===== src/rtl/bsg_debounce_array_pkg.sv =====
// Shared helpers for the debounce array: counter width sizing only.
// No logic, no latency, no flow control.
package bsg_debounce_array_pkg;

    // Width that holds values 0..x-1, never less than one bit.
    function automatic int safe_clog2(input int x);
        return (x <= 1) ? 1 : $clog2(x);
    endfunction

endpackage


===== src/rtl/bsg_debounce_channel.sv =====
// One debounce channel: sync pair, tick-gated stable counter, level, edge and hold pulses.
// Level follows a clean change stable_cnt_p+2 cycles after capture (tick_i=1); no backpressure.
module bsg_debounce_channel
    import bsg_debounce_array_pkg::*;
#(
    parameter int   stable_cnt_p = 1024,
    parameter int   hold_cnt_p   = 65536,
    parameter logic invert_p     = 1'b0
) (
    input  logic clk_i,
    input  logic reset_i,
    input  logic tick_i,
    input  logic button_i,
    output logic level_o,
    output logic rise_o,
    output logic fall_o,
    output logic hold_o
);
    localparam int cnt_width_lp = safe_clog2(stable_cnt_p + 1);
    localparam logic [cnt_width_lp-1:0] stable_lp = cnt_width_lp'(stable_cnt_p);

    logic                    sync1_d, sync1_q;
    logic                    sync2_d, sync2_q;
    logic [cnt_width_lp-1:0] cnt_d, cnt_q;
    logic                    level_d, level_q;
    logic                    rise_d, rise_q;
    logic                    fall_d, fall_q;

    always_comb begin
        sync1_d = button_i ^ invert_p;
        sync2_d = sync1_q;
        // Any disagreement across the sync pair restarts the stable window, tick or not.
        if (sync1_q ^ sync2_q)
            cnt_d = '0;
        else if (tick_i && (cnt_q < stable_lp))
            cnt_d = cnt_q + cnt_width_lp'(1);
        else
            cnt_d = cnt_q;
        level_d = (cnt_q == stable_lp) ? sync2_q : level_q;
        rise_d  = level_d & ~level_q;
        fall_d  = ~level_d & level_q;
    end

    always_ff @(posedge clk_i or posedge reset_i) begin
        if (reset_i) begin
            sync1_q <= 1'b0;
            sync2_q <= 1'b0;
            cnt_q   <= '0;
            level_q <= 1'b0;
            rise_q  <= 1'b0;
            fall_q  <= 1'b0;
        end else begin
            sync1_q <= sync1_d;
            sync2_q <= sync2_d;
            cnt_q   <= cnt_d;
            level_q <= level_d;
            rise_q  <= rise_d;
            fall_q  <= fall_d;
        end
    end

    assign level_o = level_q;
    assign rise_o  = rise_q;
    assign fall_o  = fall_q;

    if (hold_cnt_p > 0) begin : g_hold
        localparam int hold_width_lp = safe_clog2(hold_cnt_p + 1);
        localparam logic [hold_width_lp-1:0] hold_lp = hold_width_lp'(hold_cnt_p);

        logic [hold_width_lp-1:0] hold_cnt_d, hold_cnt_q;
        logic                     hold_d, hold_q;
        logic                     hold_inc;

        // Counting only while level is high now and next cycle lets a coincident fall win.
        always_comb begin
            hold_inc   = level_q & level_d & tick_i & (hold_cnt_q < hold_lp);
            hold_cnt_d = hold_cnt_q;
            if (!(level_q && level_d))
                hold_cnt_d = '0;
            else if (hold_inc)
                hold_cnt_d = hold_cnt_q + hold_width_lp'(1);
            hold_d = hold_inc & (hold_cnt_q == (hold_lp - hold_width_lp'(1)));
        end

        always_ff @(posedge clk_i or posedge reset_i) begin
            if (reset_i) begin
                hold_cnt_q <= '0;
                hold_q     <= 1'b0;
            end else begin
                hold_cnt_q <= hold_cnt_d;
                hold_q     <= hold_d;
            end
        end

        assign hold_o = hold_q;
    end else begin : g_no_hold
        assign hold_o = 1'b0;
    end

endmodule


===== src/rtl/bsg_debounce_array.sv =====
// N independent debounce channels sharing one prescale tick; stable_cnt_p+2 cycle level latency.
// Pure input conditioning: every event is reported in its own cycle, no backpressure.
module bsg_debounce_array
    import bsg_debounce_array_pkg::*;
#(
    parameter int               els_p         = 4,
    parameter int               stable_cnt_p  = 1024,
    parameter int               hold_cnt_p    = 65536,
    parameter logic [els_p-1:0] invert_mask_p = '0
) (
    input  logic             clk_i,
    input  logic             reset_i,
    input  logic             tick_i,
    input  logic [els_p-1:0] button_i,
    output logic [els_p-1:0] level_o,
    output logic [els_p-1:0] rise_o,
    output logic [els_p-1:0] fall_o,
    output logic [els_p-1:0] hold_o
);

    for (genvar i = 0; i < els_p; i++) begin : g_ch
        bsg_debounce_channel #(
            .stable_cnt_p (stable_cnt_p),
            .hold_cnt_p   (hold_cnt_p),
            .invert_p     (invert_mask_p[i])
        ) u_ch (
            .clk_i    (clk_i),
            .reset_i  (reset_i),
            .tick_i   (tick_i),
            .button_i (button_i[i]),
            .level_o  (level_o[i]),
            .rise_o   (rise_o[i]),
            .fall_o   (fall_o[i]),
            .hold_o   (hold_o[i])
        );
    end

endmodule


===== config.mk =====
export PLATFORM = ihp-sg13g2
export DESIGN_NAME = bsg_debounce_array
export DESIGN_NICKNAME = d
export VERILOG_FILES = /design/src/rtl/bsg_debounce_array_pkg.sv /design/src/rtl/bsg_debounce_channel.sv /design/src/rtl/bsg_debounce_array.sv
export SDC_FILE = /design/constraint.sdc
export NUM_CORES = 1
export LEC_CHECK = 0
export BUFFER_PORTS_ARGS = -buffer_cell sg13g2_buf_4
export CAP_MARGIN = 0
export CORE_ASPECT_RATIO = 2
export CORE_MARGIN = 17
export CORE_UTILIZATION = 35
export DETAILED_ROUTE_END_ITERATION = 8
export HOLD_SLACK_MARGIN = 0.08
export PLACE_DENSITY = 0.6
export SLEW_MARGIN = 20
export SYNTH_ARGS = -nofsm -noshare
export SYNTH_HDL_FRONTEND = slang
export SYNTH_SLANG_ARGS = --single-unit

===== constraint.sdc =====
create_clock -name clk_i -period 2.75 [get_ports clk_i]
set_input_delay 0.275 -clock clk_i [delete_from_list [all_inputs] [get_ports clk_i]]
set_output_delay 0.275 -clock clk_i [all_outputs]
set_load 0.005 [all_outputs]

==> results.sh, run 1 <==
export IMPL_synth_seq_cells=136
export IMPL_cts_repair_resized=0
export IMPL_clock_power_share=0.462
export IMPL_combPwrFrac=0.023
export IMPL_required_ns=2.99
export IMPL_grt_pass1_vias=4967
export IMPL_io_pins=23
export IMPL_cts_sinks=136
export IMPL_setup_viol=0
export IMPL_leakage_nw=1340
export IMPL_wl_metal3_mm=6.91
export IMPL_n_fill_cell=2088
export IMPL_p_switching_w=0.000822
export IMPL_htree_levels=5
export IMPL_antennaDiodeCount=0
export IMPL_cp_slowest_cell="nand4_1"
export IMPL_drv_fanout=1
export IMPL_min_period_ns=1.71
export IMPL_avgSynthCellArea_um2=17.2
export IMPL_io_buffers=22
export IMPL_multi_input_area_um2=4900
export IMPL_dr_wl_metal4_um=169
export IMPL_seq_power_share=0.515
export IMPL_cp_start_kind="register"
export IMPL_cts_root_buf="buf_8"
export IMPL_drtIter0Drc=239
export IMPL_grt_max_degree=17
export IMPL_grt_pass1_wl_mm=30.6
export IMPL_synthCells=710
export IMPL_clock_skew_ns=0.00791
export IMPL_syn_area_um2=12200
export IMPL_crit_buf_inv=2
export IMPL_path_cells="nor4_1 > nand4_1 > o21ai_1 > buf_1 > buf_1 > nor2_1"
export IMPL_critPathMostFrequentCell="buf_1"
export IMPL_cp_end_kind="register"
export IMPL_hpwl_mm=12.7
export IMPL_clkLatencyLatePin_ns=0.37
export IMPL_cts_buffers=49
export IMPL_synth_top_area_cell="dfrbpq_1"
export IMPL_die_area_um2=49600
export IMPL_grtUsageTotal=0.0521
export IMPL_maxCapViolCount=0
export IMPL_drt_first_pass_iters=4
export IMPL_nets=783
export IMPL_status="finished with violations"
export IMPL_fp_coreArea_um2=34300
export IMPL_synth_area_leaders="dfrbpq_1 54%, nor2_1 6.1%, xnor2_1 4.9%, xor2_1 3.6%, a21oi_1 2.8%"
export IMPL_wl_mm=17.9
export IMPL_routabilityCongestion=0.465
export IMPL_ant_nets=0
export IMPL_ys_seq_area_frac=0.545
export IMPL_rsz0062_at_grt="no"
export IMPL_p_int_w=0.00448
export IMPL_routed_top_layer="Metal4"
export IMPL_wl_metal2_mm=10.9
export IMPL_finalPower_w=0.00531
export IMPL_hp_class="input port to async pin"
export IMPL_slew_viol_final=0
export IMPL_period_share=0.623
export IMPL_vias=4861
export IMPL_slew_limit_headroom=0.860
export IMPL_crit_arrival_ns=1.95
export IMPL_clk_pin_slew_ns=0.02
export IMPL_synth_top_area_frac=0.545
export IMPL_die_height_um=298
export IMPL_vias_per_cell=6.22
export IMPL_path_max_fanout=8
export IMPL_hold_violations=0
export IMPL_tap_cells=0
export IMPL_fmaxAchievable_mhz=584
export IMPL_violations="max-fanout violations"
export IMPL_critical_path_class="register to register"
export IMPL_antenna_found_initial=0
export IMPL_tns_ns=0
export IMPL_drive_gt1_frac=0.104
export IMPL_synth_warnings=1
export IMPL_final_seq_area_um2=6660
export IMPL_area_growth_syn_to_layout_pct=14.7
export IMPL_synth_nets=717
export IMPL_ir_drop_v=0.00273
export IMPL_fin_hold_ws_ns=0.152
export IMPL_die_w_um=166
export IMPL_rows=69
export IMPL_drc=0
export IMPL_cts_tree="done"
export IMPL_swShare=0.155
export IMPL_start_util=0.356
export IMPL_power_density_nw_per_um2=378
export IMPL_wl_per_cell_um=22.9
export IMPL_critPathTopFamily="simple AND/OR/NAND/NOR gates"
export IMPL_max_stage_delay_ns=0.31
export IMPL_cts_path_max_buffers=3
export IMPL_synth_distinct_cells=30
export IMPL_worst_pin_slew_ns=0.350
export IMPL_grt_overflow=0
[per-stage QoR]
stage / instances / utilization / instance area, µm² / setup WS [ns]
6_report: 782 / 0.409 / 14000 / 1.04
5_1_grt: 782 / 0.409 / 14000 / 0.863
4_1_cts: 782 / 0.409 / 14000 / 0.994
3_5_place_dp: 721 / 0.362 / 12400 / 1.00
3_3_place_gp: 721 / 0.362 / 12400 / 1.03
2_1_floorplan: 710 / - / 12200 / 1.08
[cells in the mapped netlist]
library cell,n
dfrbpq_1,136
or2_1,3
nand2b_1,6
or3_1,13
and3_1,1
and4_1,10
nand4_1,31
nor4_2,3
nand3_1,31
nor2b_2,1
buf_1,36
o21ai_1,33
a21o_1,5
buf_8,2
buf_2,15
xor2_1,30
nor3_2,1
mux2_1,7
nor3_1,24
and2_1,15
xnor2_1,41
or3_2,1
or4_1,4
nand2_1,33
nor4_1,24
a21oi_1,38
nor2_1,103
nand3b_1,11
inv_1,41
nor2b_1,11
[layout make-up]
class                           instances  area share
Sequential cell                       136       0.475
Multi-Input combinational cell        480       0.349
Clock buffer                           49       0.107
Timing Repair Buffer                   68      0.0495
Inverter                               41      0.0160
Clock inverter                          8     0.00310
[cells by family after synthesis]
kind of cell,count (synthesis),share of synthesized area
and+or+nand+nor,326,0.248
buffers and inverters,94,0.0546
xor gates and xnor gates,71,0.0843
muxes,7,0.0104
DFF,136,0.545
AOI/OAI and AO/OA,76,0.0579
[power groups by stage]
stage / Combinational, W / Sequential [W] / Clock [W]
2_1_floorplan: 0.0000850 / 0.00275 / 0
3_5_place_dp: 0.000119 / 0.00275 / 0
3_3_place_gp: 0.000118 / 0.00275 / 0
6_report: 0.000121 / 0.00273 / 0.00245
5_1_grt: 0.000138 / 0.00273 / 0.00259
4_1_cts: 0.000123 / 0.00273 / 0.00249
[flip-flops by register name, summed over array words and instances (netlist names)]
signal and count:
g_ch.u_ch.cnt_q 44, g_ch.u_ch.fall_o 4, g_ch.u_ch.g_hold.hold_cnt_q 68, g_ch.u_ch.hold_o 4, g_ch.u_ch.level_o 4, g_ch.u_ch.rise_o 4, g_ch.u_ch.sync1_q 4, g_ch.u_ch.sync2_q 4
[cell usage in the layout (no fill, tap or decap), types with 5 or more instances in the layout]
cell type and count:
xor2_1 30, nor3_1 24, a21o_1 5, nand4_1 31
nand2b_1 6, dfrbpq_1 136, or3_1 13, buf_8 33
nor2b_1 11, a21oi_1 38, and4_1 10, nand3b_1 11
nor2_1 103, o21ai_1 33, inv_1 48, buf_4 22
and2_1 15, xnor2_1 41, buf_1 39, buf_16 16
nand2_1 33, nor4_1 24, mux2_1 7, nand3_1 31
[final timing paths]
| kind | startpoint | to | slack [ns] | cells past startpoint |
|---|---|---|---|---|
| max in group asynchronous | reset_i | g_ch[3].u_ch.cnt_q[6]$_DFFE_PP0P_ | 1.71 | 6 |
| worst min register to register | g_ch[1].u_ch.sync1_q$_DFF_PP0_ | g_ch[1].u_ch.sync2_q$_DFF_PP0_ | 0.21 | 0 |
| worst max register to register | g_ch[2].u_ch.cnt_q[6]$_DFFE_PP0P_ | g_ch[2].u_ch.g_hold.hold_cnt_q[5]$_DFFE_PP0P_ | 1.04 | 6 |
| min in group clk_i | tick_i | g_ch[2].u_ch.cnt_q[10]$_DFFE_PP0P_ | 0.19 | 5 |
| worst min-delay path | reset_i | g_ch[3].u_ch.g_hold.hold_cnt_q[11]$_DFFE_PP0P_ | 0.15 | 2 |
| worst max-delay path | g_ch[2].u_ch.cnt_q[6]$_DFFE_PP0P_ | g_ch[2].u_ch.g_hold.hold_cnt_q[5]$_DFFE_PP0P_ | 1.04 | 6 |
[metal layers]
layer	up-vias	global-route usage
Metal1	2659	-
Metal2	2166	0.148
Metal3	36	0.0700
Metal4	0	0
Metal5	-	0
[repair_timing]
| item | in CTS | in global routing |
|---|---|---|
| endpoints found under the hold margin | 4 | 0 |
| setup buffers | 0 | 0 |
| hold buffers | 4 | 0 |
(Power assumes the default switching activity.)
==> run 2, diff against run 1 <==
--- a/config.mk
+++ b/config.mk
@@ -5,6 +5,7 @@
 export SDC_FILE = /design/constraint.sdc
 export NUM_CORES = 1
 export LEC_CHECK = 0
+export ABC_AREA = 1
 export BUFFER_PORTS_ARGS = -buffer_cell sg13g2_buf_4
 export CAP_MARGIN = 0
 export CORE_ASPECT_RATIO = 2
@@ -12,7 +13,7 @@
 export CORE_UTILIZATION = 35
 export DETAILED_ROUTE_END_ITERATION = 8
 export HOLD_SLACK_MARGIN = 0.08
-export PLACE_DENSITY = 0.6
+export PLACE_DENSITY = 0.59
 export SLEW_MARGIN = 20
 export SYNTH_ARGS = -nofsm -noshare
 export SYNTH_HDL_FRONTEND = slang
==> constraint.sdc (replaced) <==
create_clock -name clk_i -period 1.7 [get_ports clk_i]
set_input_delay 0.17 -clock clk_i [delete_from_list [all_inputs] [get_ports clk_i]]
set_output_delay 0.17 -clock clk_i [all_outputs]
set_load 0.005 [all_outputs]
==> run 2 against run 1 <==
  * The run still ends with max-fanout violations unresolved
  * Sequential power increased by 64%
  * Cell area decreased by 2.5%
  * Worst hold slack improved by 0.059 ns
  * Wire length decreased by 0.18%
  * Total power increased by 65%
  * Sequential share of layout area increased by 1.2 points
  * Highest routed layer unchanged
  * Critical path depth increased by 4
  * Clock power increased by 61%
  * Die area decreased by 5.2%
  * First-iteration DRC count decreased by 9.2%
  * Setup slack got worse by 0.89 ns
  * Combinational power increased to 2.7 times the previous value
  * Largest cell class unchanged
==> results.sh, run 2 <==
export IMPL_antennaDiodeCount=0
export IMPL_top_usage_layer="Metal2"
export IMPL_drc=0
export IMPL_synthFlopType="dfrbpq_1"
export IMPL_ir_drop_v=0.00486
export IMPL_hp_class="register to register"
export IMPL_clk_pin_slew_ns=0.02
export IMPL_min_period_ns=1.55
export IMPL_slew_limit_headroom=0.884
export IMPL_cts_root_buf="buf_8"
export IMPL_rrSetupSlack_ns=0.15
export IMPL_yosys_area_share_simple=0.257
export IMPL_grt_pass1_vias=4868
export IMPL_drive_gt1_frac=0.0938
export IMPL_io_pins=23
export IMPL_synth_nets=744
export IMPL_synth_top_area_frac=0.581
export IMPL_synth_seq_cells=136
export IMPL_drv_fanout=1
export IMPL_r2r_cells=10
export IMPL_ys_seq_area_frac=0.581
export IMPL_path_max_fanout=3
export IMPL_critical_path_class="register to register"
export IMPL_area_growth_syn_to_layout_pct=19.1
export IMPL_maxCapViolCount=0
export IMPL_cts_buffers=49
export IMPL_cp_start_kind="register"
export IMPL_worst_slack_ns=0.147
export IMPL_vias_per_cell=5.80
export IMPL_period_share=0.914
export IMPL_max_stage_delay_ns=0.19
export IMPL_rows=67
export IMPL_hold_violations=0
export IMPL_ant_nets=0
export IMPL_hold_end="g_ch[3].u_ch.sync2_q$_DFF_PP0_"
export IMPL_synth_most_common_cell="dfrbpq_1"
export IMPL_use_metal2=0.157
export IMPL_required_ns=1.93
export IMPL_nets=854
export IMPL_synth_comb_area_leader="simple AND/OR/NAND/NOR gates"
export IMPL_wl_mm=17.9
export IMPL_largestRegisters="g_ch.u_ch.g_hold.hold_cnt_q: 68 flops, g_ch.u_ch.cnt_q: 44 flops"
export IMPL_io_buffers=22
export IMPL_cts_path_max_buffers=3
export IMPL_clock_skew_ns=0.00540
export IMPL_largest_reg_flops=68
export IMPL_fmaxAchievable_mhz=644
export IMPL_grt_pass1_wl_mm=29.7
export IMPL_grt_overflow=0
export IMPL_hp_start="g_ch[3].u_ch.sync1_q$_DFF_PP0_"
export IMPL_clkLatencyLatePin_ns=0.37
export IMPL_cp_end_kind="register"
export IMPL_top_register="g_ch.u_ch.g_hold.hold_cnt_q"
export IMPL_setup_viol=0
export IMPL_synthCells=737
export IMPL_antenna_found_initial=0
export IMPL_layout_common_cells="136 x dfrbpq_1, 132 x inv_1, 108 x nor2_1"
export IMPL_place_ws_ns=0.0622
export IMPL_tns_ns=0
export IMPL_hold_depth=0
export IMPL_synth_xor_area_frac=0.0101
export IMPL_crit_buf_inv=0
export IMPL_violations="max-fanout violations"
export IMPL_die_height_um=290
export IMPL_die_w_um=162
export IMPL_rsz0062_at_grt="yes"
export IMPL_leakage_nw=1240
export IMPL_status="finished with violations"
export IMPL_grt_use_metal4=0
export IMPL_drtIter0Drc=217
export IMPL_htree_levels=5
export IMPL_syn_area_um2=11500
export IMPL_grtUsagemetal3=0.0707
export IMPL_slew_viol_final=0
export IMPL_synth_common_cells="136 x dfrbpq_1, 125 x inv_1, 109 x nor2_1"
export IMPL_grtUsageTotal=0.0546
export IMPL_cts_tree="done"
export IMPL_path_cells="nand2_1 > nor3_1 > nand4_1 > nor3_1 > nand2_1 > nor2b_1 > nand3_1 > nor2_1 > a21oi_1 > nor3_1"
export IMPL_critPathTopFamily="simple AND/OR/NAND/NOR gates"
export IMPL_synth_distinct_cells=25
export IMPL_hpwl_mm=13.3
export IMPL_avgSynthCellArea_um2=15.6
export IMPL_synth_compound_area_share=0.0778
export IMPL_r2r_end="g_ch[3].u_ch.g_hold.hold_cnt_q[15]$_DFFE_PP0P_"
export IMPL_die_area_um2=47000
export IMPL_drt_first_pass_iters=4
export IMPL_worst_pin_slew_ns=0.292
export IMPL_cts_sinks=136
export IMPL_muxShareOfSynthArea=0
export IMPL_crit_arrival_ns=1.78
export IMPL_fp_coreArea_um2=32300
export IMPL_grt_max_degree=17
export IMPL_mostFrequentLayoutCell="dfrbpq_1"
export IMPL_synth_area_leaders="dfrbpq_1 58%, nor2_1 6.9%, inv_1 5.9%, nor3_1 5.5%, nand2_1 4.5%"
export IMPL_synth_warnings=1
export IMPL_cp_slowest_cell="dfrbpq_1"
export IMPL_vias=4947
export IMPL_fin_area_um2=13700
export IMPL_reg2reg_from="g_ch[3].u_ch.g_hold.hold_cnt_q[3]$_DFFE_PP0P_"
export IMPL_routabilityCongestion=0.451
export IMPL_wl_per_cell_um=21.0
export IMPL_start_util=0.355
export IMPL_tap_cells=0
export IMPL_critPathMostFrequentCell="nor3_1"
export IMPL_place_area_um2=12000
export IMPL_synth_top_area_cell="dfrbpq_1"
export IMPL_power_density_nw_per_um2=641
==> run 2: layout make-up <==
type | instances | area [µm²]
fillers | 1993 | 18700
flip-flops and latches | 136 | 6660
multi-input cells | 452 | 3960
inverters | 126 | 689
repair buffers | 82 | 811
clock inverters | 8 | 43.5
clock buffers | 49 | 1500
==> run 2: logic make-up (layout without fill, tap and decap cells) <==
family          Yosys count  after routing
compound gates           93             93
xor+xnor                  8              8
buf+inv                 149            265
flops                   136            136
simple gates            351            351
==> run 2: timing repair <==
action	4_1_cts	5_1_grt
hold buffers	6	0
hold endpoints to repair	8	0
setup buffers	0	5
gates resized for setup	0	1
endpoints found under the setup margin	0	9
==> run 2: worst max-delay path by stage <==
stage	start	to	slack, ns	cells past startpoint
6_report	g_ch[3].u_ch.g_hold.hold_cnt_q[3]$_DFFE_PP0P_	g_ch[3].u_ch.g_hold.hold_cnt_q[15]$_DFFE_PP0P_	0.15	10
5_1_grt	g_ch[0].u_ch.g_hold.hold_cnt_q[0]$_DFFE_PP0P_	g_ch[0].u_ch.hold_o$_DFF_PP0_	-0.01	9
4_1_cts	g_ch[0].u_ch.g_hold.hold_cnt_q[0]$_DFFE_PP0P_	g_ch[0].u_ch.hold_o$_DFF_PP0_	0.08	8
3_5_place_dp	g_ch[0].u_ch.g_hold.hold_cnt_q[0]$_DFFE_PP0P_	g_ch[0].u_ch.hold_o$_DFF_PP0_	0.06	8
3_3_place_gp	g_ch[0].u_ch.g_hold.hold_cnt_q[0]$_DFFE_PP0P_	g_ch[0].u_ch.hold_o$_DFF_PP0_	0.09	8
2_1_floorplan	reset_i	g_ch[0].u_ch.cnt_q[0]$_DFFE_PP0P_	0.13	1
==> run 2: routing by layer <==
layer | wire length, µm | share of wire | vias to the layer above
Metal2 | 11000 | 0.62 | 2142
Metal1 | - | - | 2742
Metal4 | 437 | 0.024 | 0
Metal3 | 6450 | 0.36 | 63
Metal5 | 0 | 0 | -
==> run 2: stage by stage <==
step | utilization | hold WS, ns | power (W) | cells
2_1_floorplan | - | 0.202 | 0.00472 | 737
3_3_place_gp | 0.371 | 0.207 | 0.00484 | 785
3_5_place_dp | 0.371 | 0.209 | 0.00484 | 785
4_1_cts | 0.421 | 0.215 | 0.00884 | 848
5_1_grt | 0.423 | 0.223 | 0.00906 | 853
6_report | 0.423 | 0.210 | 0.00876 | 853
==> run 2: power by group <==
part / internal (W) / switching (W)
clock network: 0.00280 / 0.00115
registers: 0.00445 / 0.0000466
logic: 0.000111 / 0.000210
total: 0.00736 / 0.00141
==> run 3, diff against run 2 <==
--- a/config.mk
+++ b/config.mk
@@ -5,7 +5,7 @@
 export SDC_FILE = /design/constraint.sdc
 export NUM_CORES = 1
 export LEC_CHECK = 0
-export ABC_AREA = 1
+export ABC_AREA = 0
 export BUFFER_PORTS_ARGS = -buffer_cell sg13g2_buf_4
 export CAP_MARGIN = 0
 export CORE_ASPECT_RATIO = 2
@@ -13,7 +13,7 @@
 export CORE_UTILIZATION = 35
 export DETAILED_ROUTE_END_ITERATION = 8
 export HOLD_SLACK_MARGIN = 0.08
-export PLACE_DENSITY = 0.59
+export PLACE_DENSITY = 0.58
 export SLEW_MARGIN = 20
 export SYNTH_ARGS = -nofsm -noshare
 export SYNTH_HDL_FRONTEND = slang
==> run 3 against run 2 <==
  * Total power is 2.1% lower
  * The run still ends with max-fanout violations unresolved
  * Sequential share of layout area is 1.6 points lower
  * Global-route usage is 0.24 points lower
  * Sequential power is 2% lower
  * Clock power hardly changed
  * Highest routed layer unchanged
  * Count of clock-buffer cells in the layout stayed put
  * Wire length is 2.1% higher
  * Largest cell class unchanged
  * Non-clock buffer count is 2 lower
  * Setup slack better by 0.061 ns
  * Combinational power is 37% lower
==> results.sh, run 3 (same netlist as run 1, synthesis figures left out) <==
export IMPL_grt_overflow=0
export IMPL_top_register="g_ch.u_ch.g_hold.hold_cnt_q"
export IMPL_drv_fanout=1
export IMPL_violations="max-fanout violations"
export IMPL_grt_max_degree=17
export IMPL_required_ns=1.95
export IMPL_area_growth_syn_to_layout_pct=15.6
export IMPL_cts_path_max_buffers=3
export IMPL_min_period_ns=1.49
export IMPL_io_buffers=22
export IMPL_die_w_um=166
export IMPL_drive_gt1_frac=0.106
export IMPL_cts_sinks=136
export IMPL_cp_end_kind="register"
export IMPL_drt_first_pass_iters=4
export IMPL_maxCapViolCount=0
export IMPL_hold_violations=0
export IMPL_routabilityCongestion=0.466
export IMPL_critical_path_class="register to register"
export IMPL_place_ws_ns=0.234
export IMPL_cp_start_kind="register"
export IMPL_critPathTopFamily="simple AND/OR/NAND/NOR gates"
export IMPL_slew_limit_headroom=0.847
export IMPL_die_height_um=298
export IMPL_fmaxAchievable_mhz=670
export IMPL_hpwl_mm=13.3
export IMPL_dp_cells=732
export IMPL_mostFrequentLayoutCell="dfrbpq_1"
export IMPL_grt_pass1_wl_mm=30.4
export IMPL_worst_slack_ns=0.208
export IMPL_htree_levels=5
export IMPL_largestRegisters="g_ch.u_ch.g_hold.hold_cnt_q: 68 flops, g_ch.u_ch.cnt_q: 44 flops"
export IMPL_antenna_found_initial=0
export IMPL_leakage_nw=1340
export IMPL_clk_pin_slew_ns=0.03
export IMPL_clkLatencyLatePin_ns=0.37
export IMPL_dr_wl_metal4_um=81
export IMPL_tap_cells=0
export IMPL_grtUsageTotal=0.0522
export IMPL_period_share=0.877
export IMPL_max_stage_delay_ns=0.37
export IMPL_vias=4898
export IMPL_vias_per_cell=6.17
export IMPL_n_fill_cell=2088
export IMPL_setup_viol=0
export IMPL_finalPower_w=0.00858
export IMPL_crit_buf_inv=1
export IMPL_worst_pin_slew_ns=0.384
export IMPL_wl_per_cell_um=23.0
export IMPL_grt_pass1_vias=5023
export IMPL_hp_class="register to register"
export IMPL_antennaDiodeCount=0
export IMPL_largest_reg_flops=68
export IMPL_cts_buffers=49
export IMPL_path_max_fanout=8
export IMPL_clock_skew_ns=0.0123
export IMPL_path_cells="nor4_1 > nand4_1 > o21ai_1 > buf_2 > nor2_1"
export IMPL_rsz0062_at_grt="no"
export IMPL_status="finished with violations"
export IMPL_crit_arrival_ns=1.74
export IMPL_cp_slowest_cell="o21ai_1"
export IMPL_drtIter0Drc=255
export IMPL_cts_root_buf="buf_8"
export IMPL_slew_viol_final=0
export IMPL_io_pins=23
export IMPL_start_util=0.356
export IMPL_fp_coreArea_um2=34300
export IMPL_nets=795
export IMPL_instances_no_fill=794
export IMPL_drc=0
export IMPL_die_area_um2=49600
export IMPL_wl_mm=18.3
export IMPL_ir_drop_v=0.00792
export IMPL_ant_nets=0
export IMPL_power_density_nw_per_um2=607
export IMPL_rows=69
export IMPL_wl_metal3_mm=6.75
export IMPL_tns_ns=0
export IMPL_layout_common_cells="136 x dfrbpq_1, 103 x nor2_1, 48 x inv_1"
export IMPL_cts_tree="done"
export IMPL_cts_repair_resized=0
export IMPL_wl_metal2_mm=11.4
run 3: path summary, 6_finish.rpt:
kind	startpoint	to	slack, ns	depth (start not counted)
worst min register to register	g_ch[1].u_ch.sync1_q$_DFF_PP0_	g_ch[1].u_ch.sync2_q$_DFF_PP0_	0.21	0
worst min-delay path	g_ch[1].u_ch.sync1_q$_DFF_PP0_	g_ch[1].u_ch.sync2_q$_DFF_PP0_	0.21	0
worst max-delay path	g_ch[2].u_ch.cnt_q[6]$_DFFE_PP0P_	g_ch[2].u_ch.g_hold.hold_cnt_q[7]$_DFFE_PP0P_	0.21	5
worst max register to register	g_ch[2].u_ch.cnt_q[6]$_DFFE_PP0P_	g_ch[2].u_ch.g_hold.hold_cnt_q[7]$_DFFE_PP0P_	0.21	5
max in group asynchronous	reset_i	g_ch[0].u_ch.hold_o$_DFF_PP0_	1.10	4
min in group asynchronous	reset_i	g_ch[2].u_ch.g_hold.hold_cnt_q[6]$_DFFE_PP0P_	0.22	3
run 3: layout make-up:
| class | instances | area, µm² | share of cell area |
|---|---|---|---|
| Timing Repair Buffer | 80 | 797 | 0.0564 |
| Clock buffer | 49 | 1500 | 0.106 |
| Multi-Input combinational cell | 480 | 4900 | 0.347 |
| Inverter | 41 | 225 | 0.0159 |
| Sequential cell | 136 | 6660 | 0.472 |
| Clock inverter | 8 | 43.5 | 0.00308 |
run 3: repair_timing:
item                                   CTS  global route
setup buffers                            0             0
hold buffers                             5             0
endpoints found under the hold margin    5             0
run 3: per-stage QoR:
step                 util  area (µm²)  hold slack (ns)
floorplan               -       12200            0.202
CTS                 0.412       14100            0.215
global placement    0.364       12500            0.208
finish              0.412       14100            0.212
detailed placement  0.364       12500            0.212
global route        0.412       14100            0.209
run 3: power by group:
group          internal, W  switching [W]
clock network      0.00280        0.00115
logic            0.0000737       0.000130
registers          0.00438      0.0000343
run 3: layer usage:
metal | global-route usage | share of wire | up-vias
Metal5 | 0 | 0 | -
Metal4 | 0 | 0.0044 | 0
Metal3 | 0.0671 | 0.37 | 25
Metal2 | 0.153 | 0.63 | 2197
Metal1 | - | - | 2676
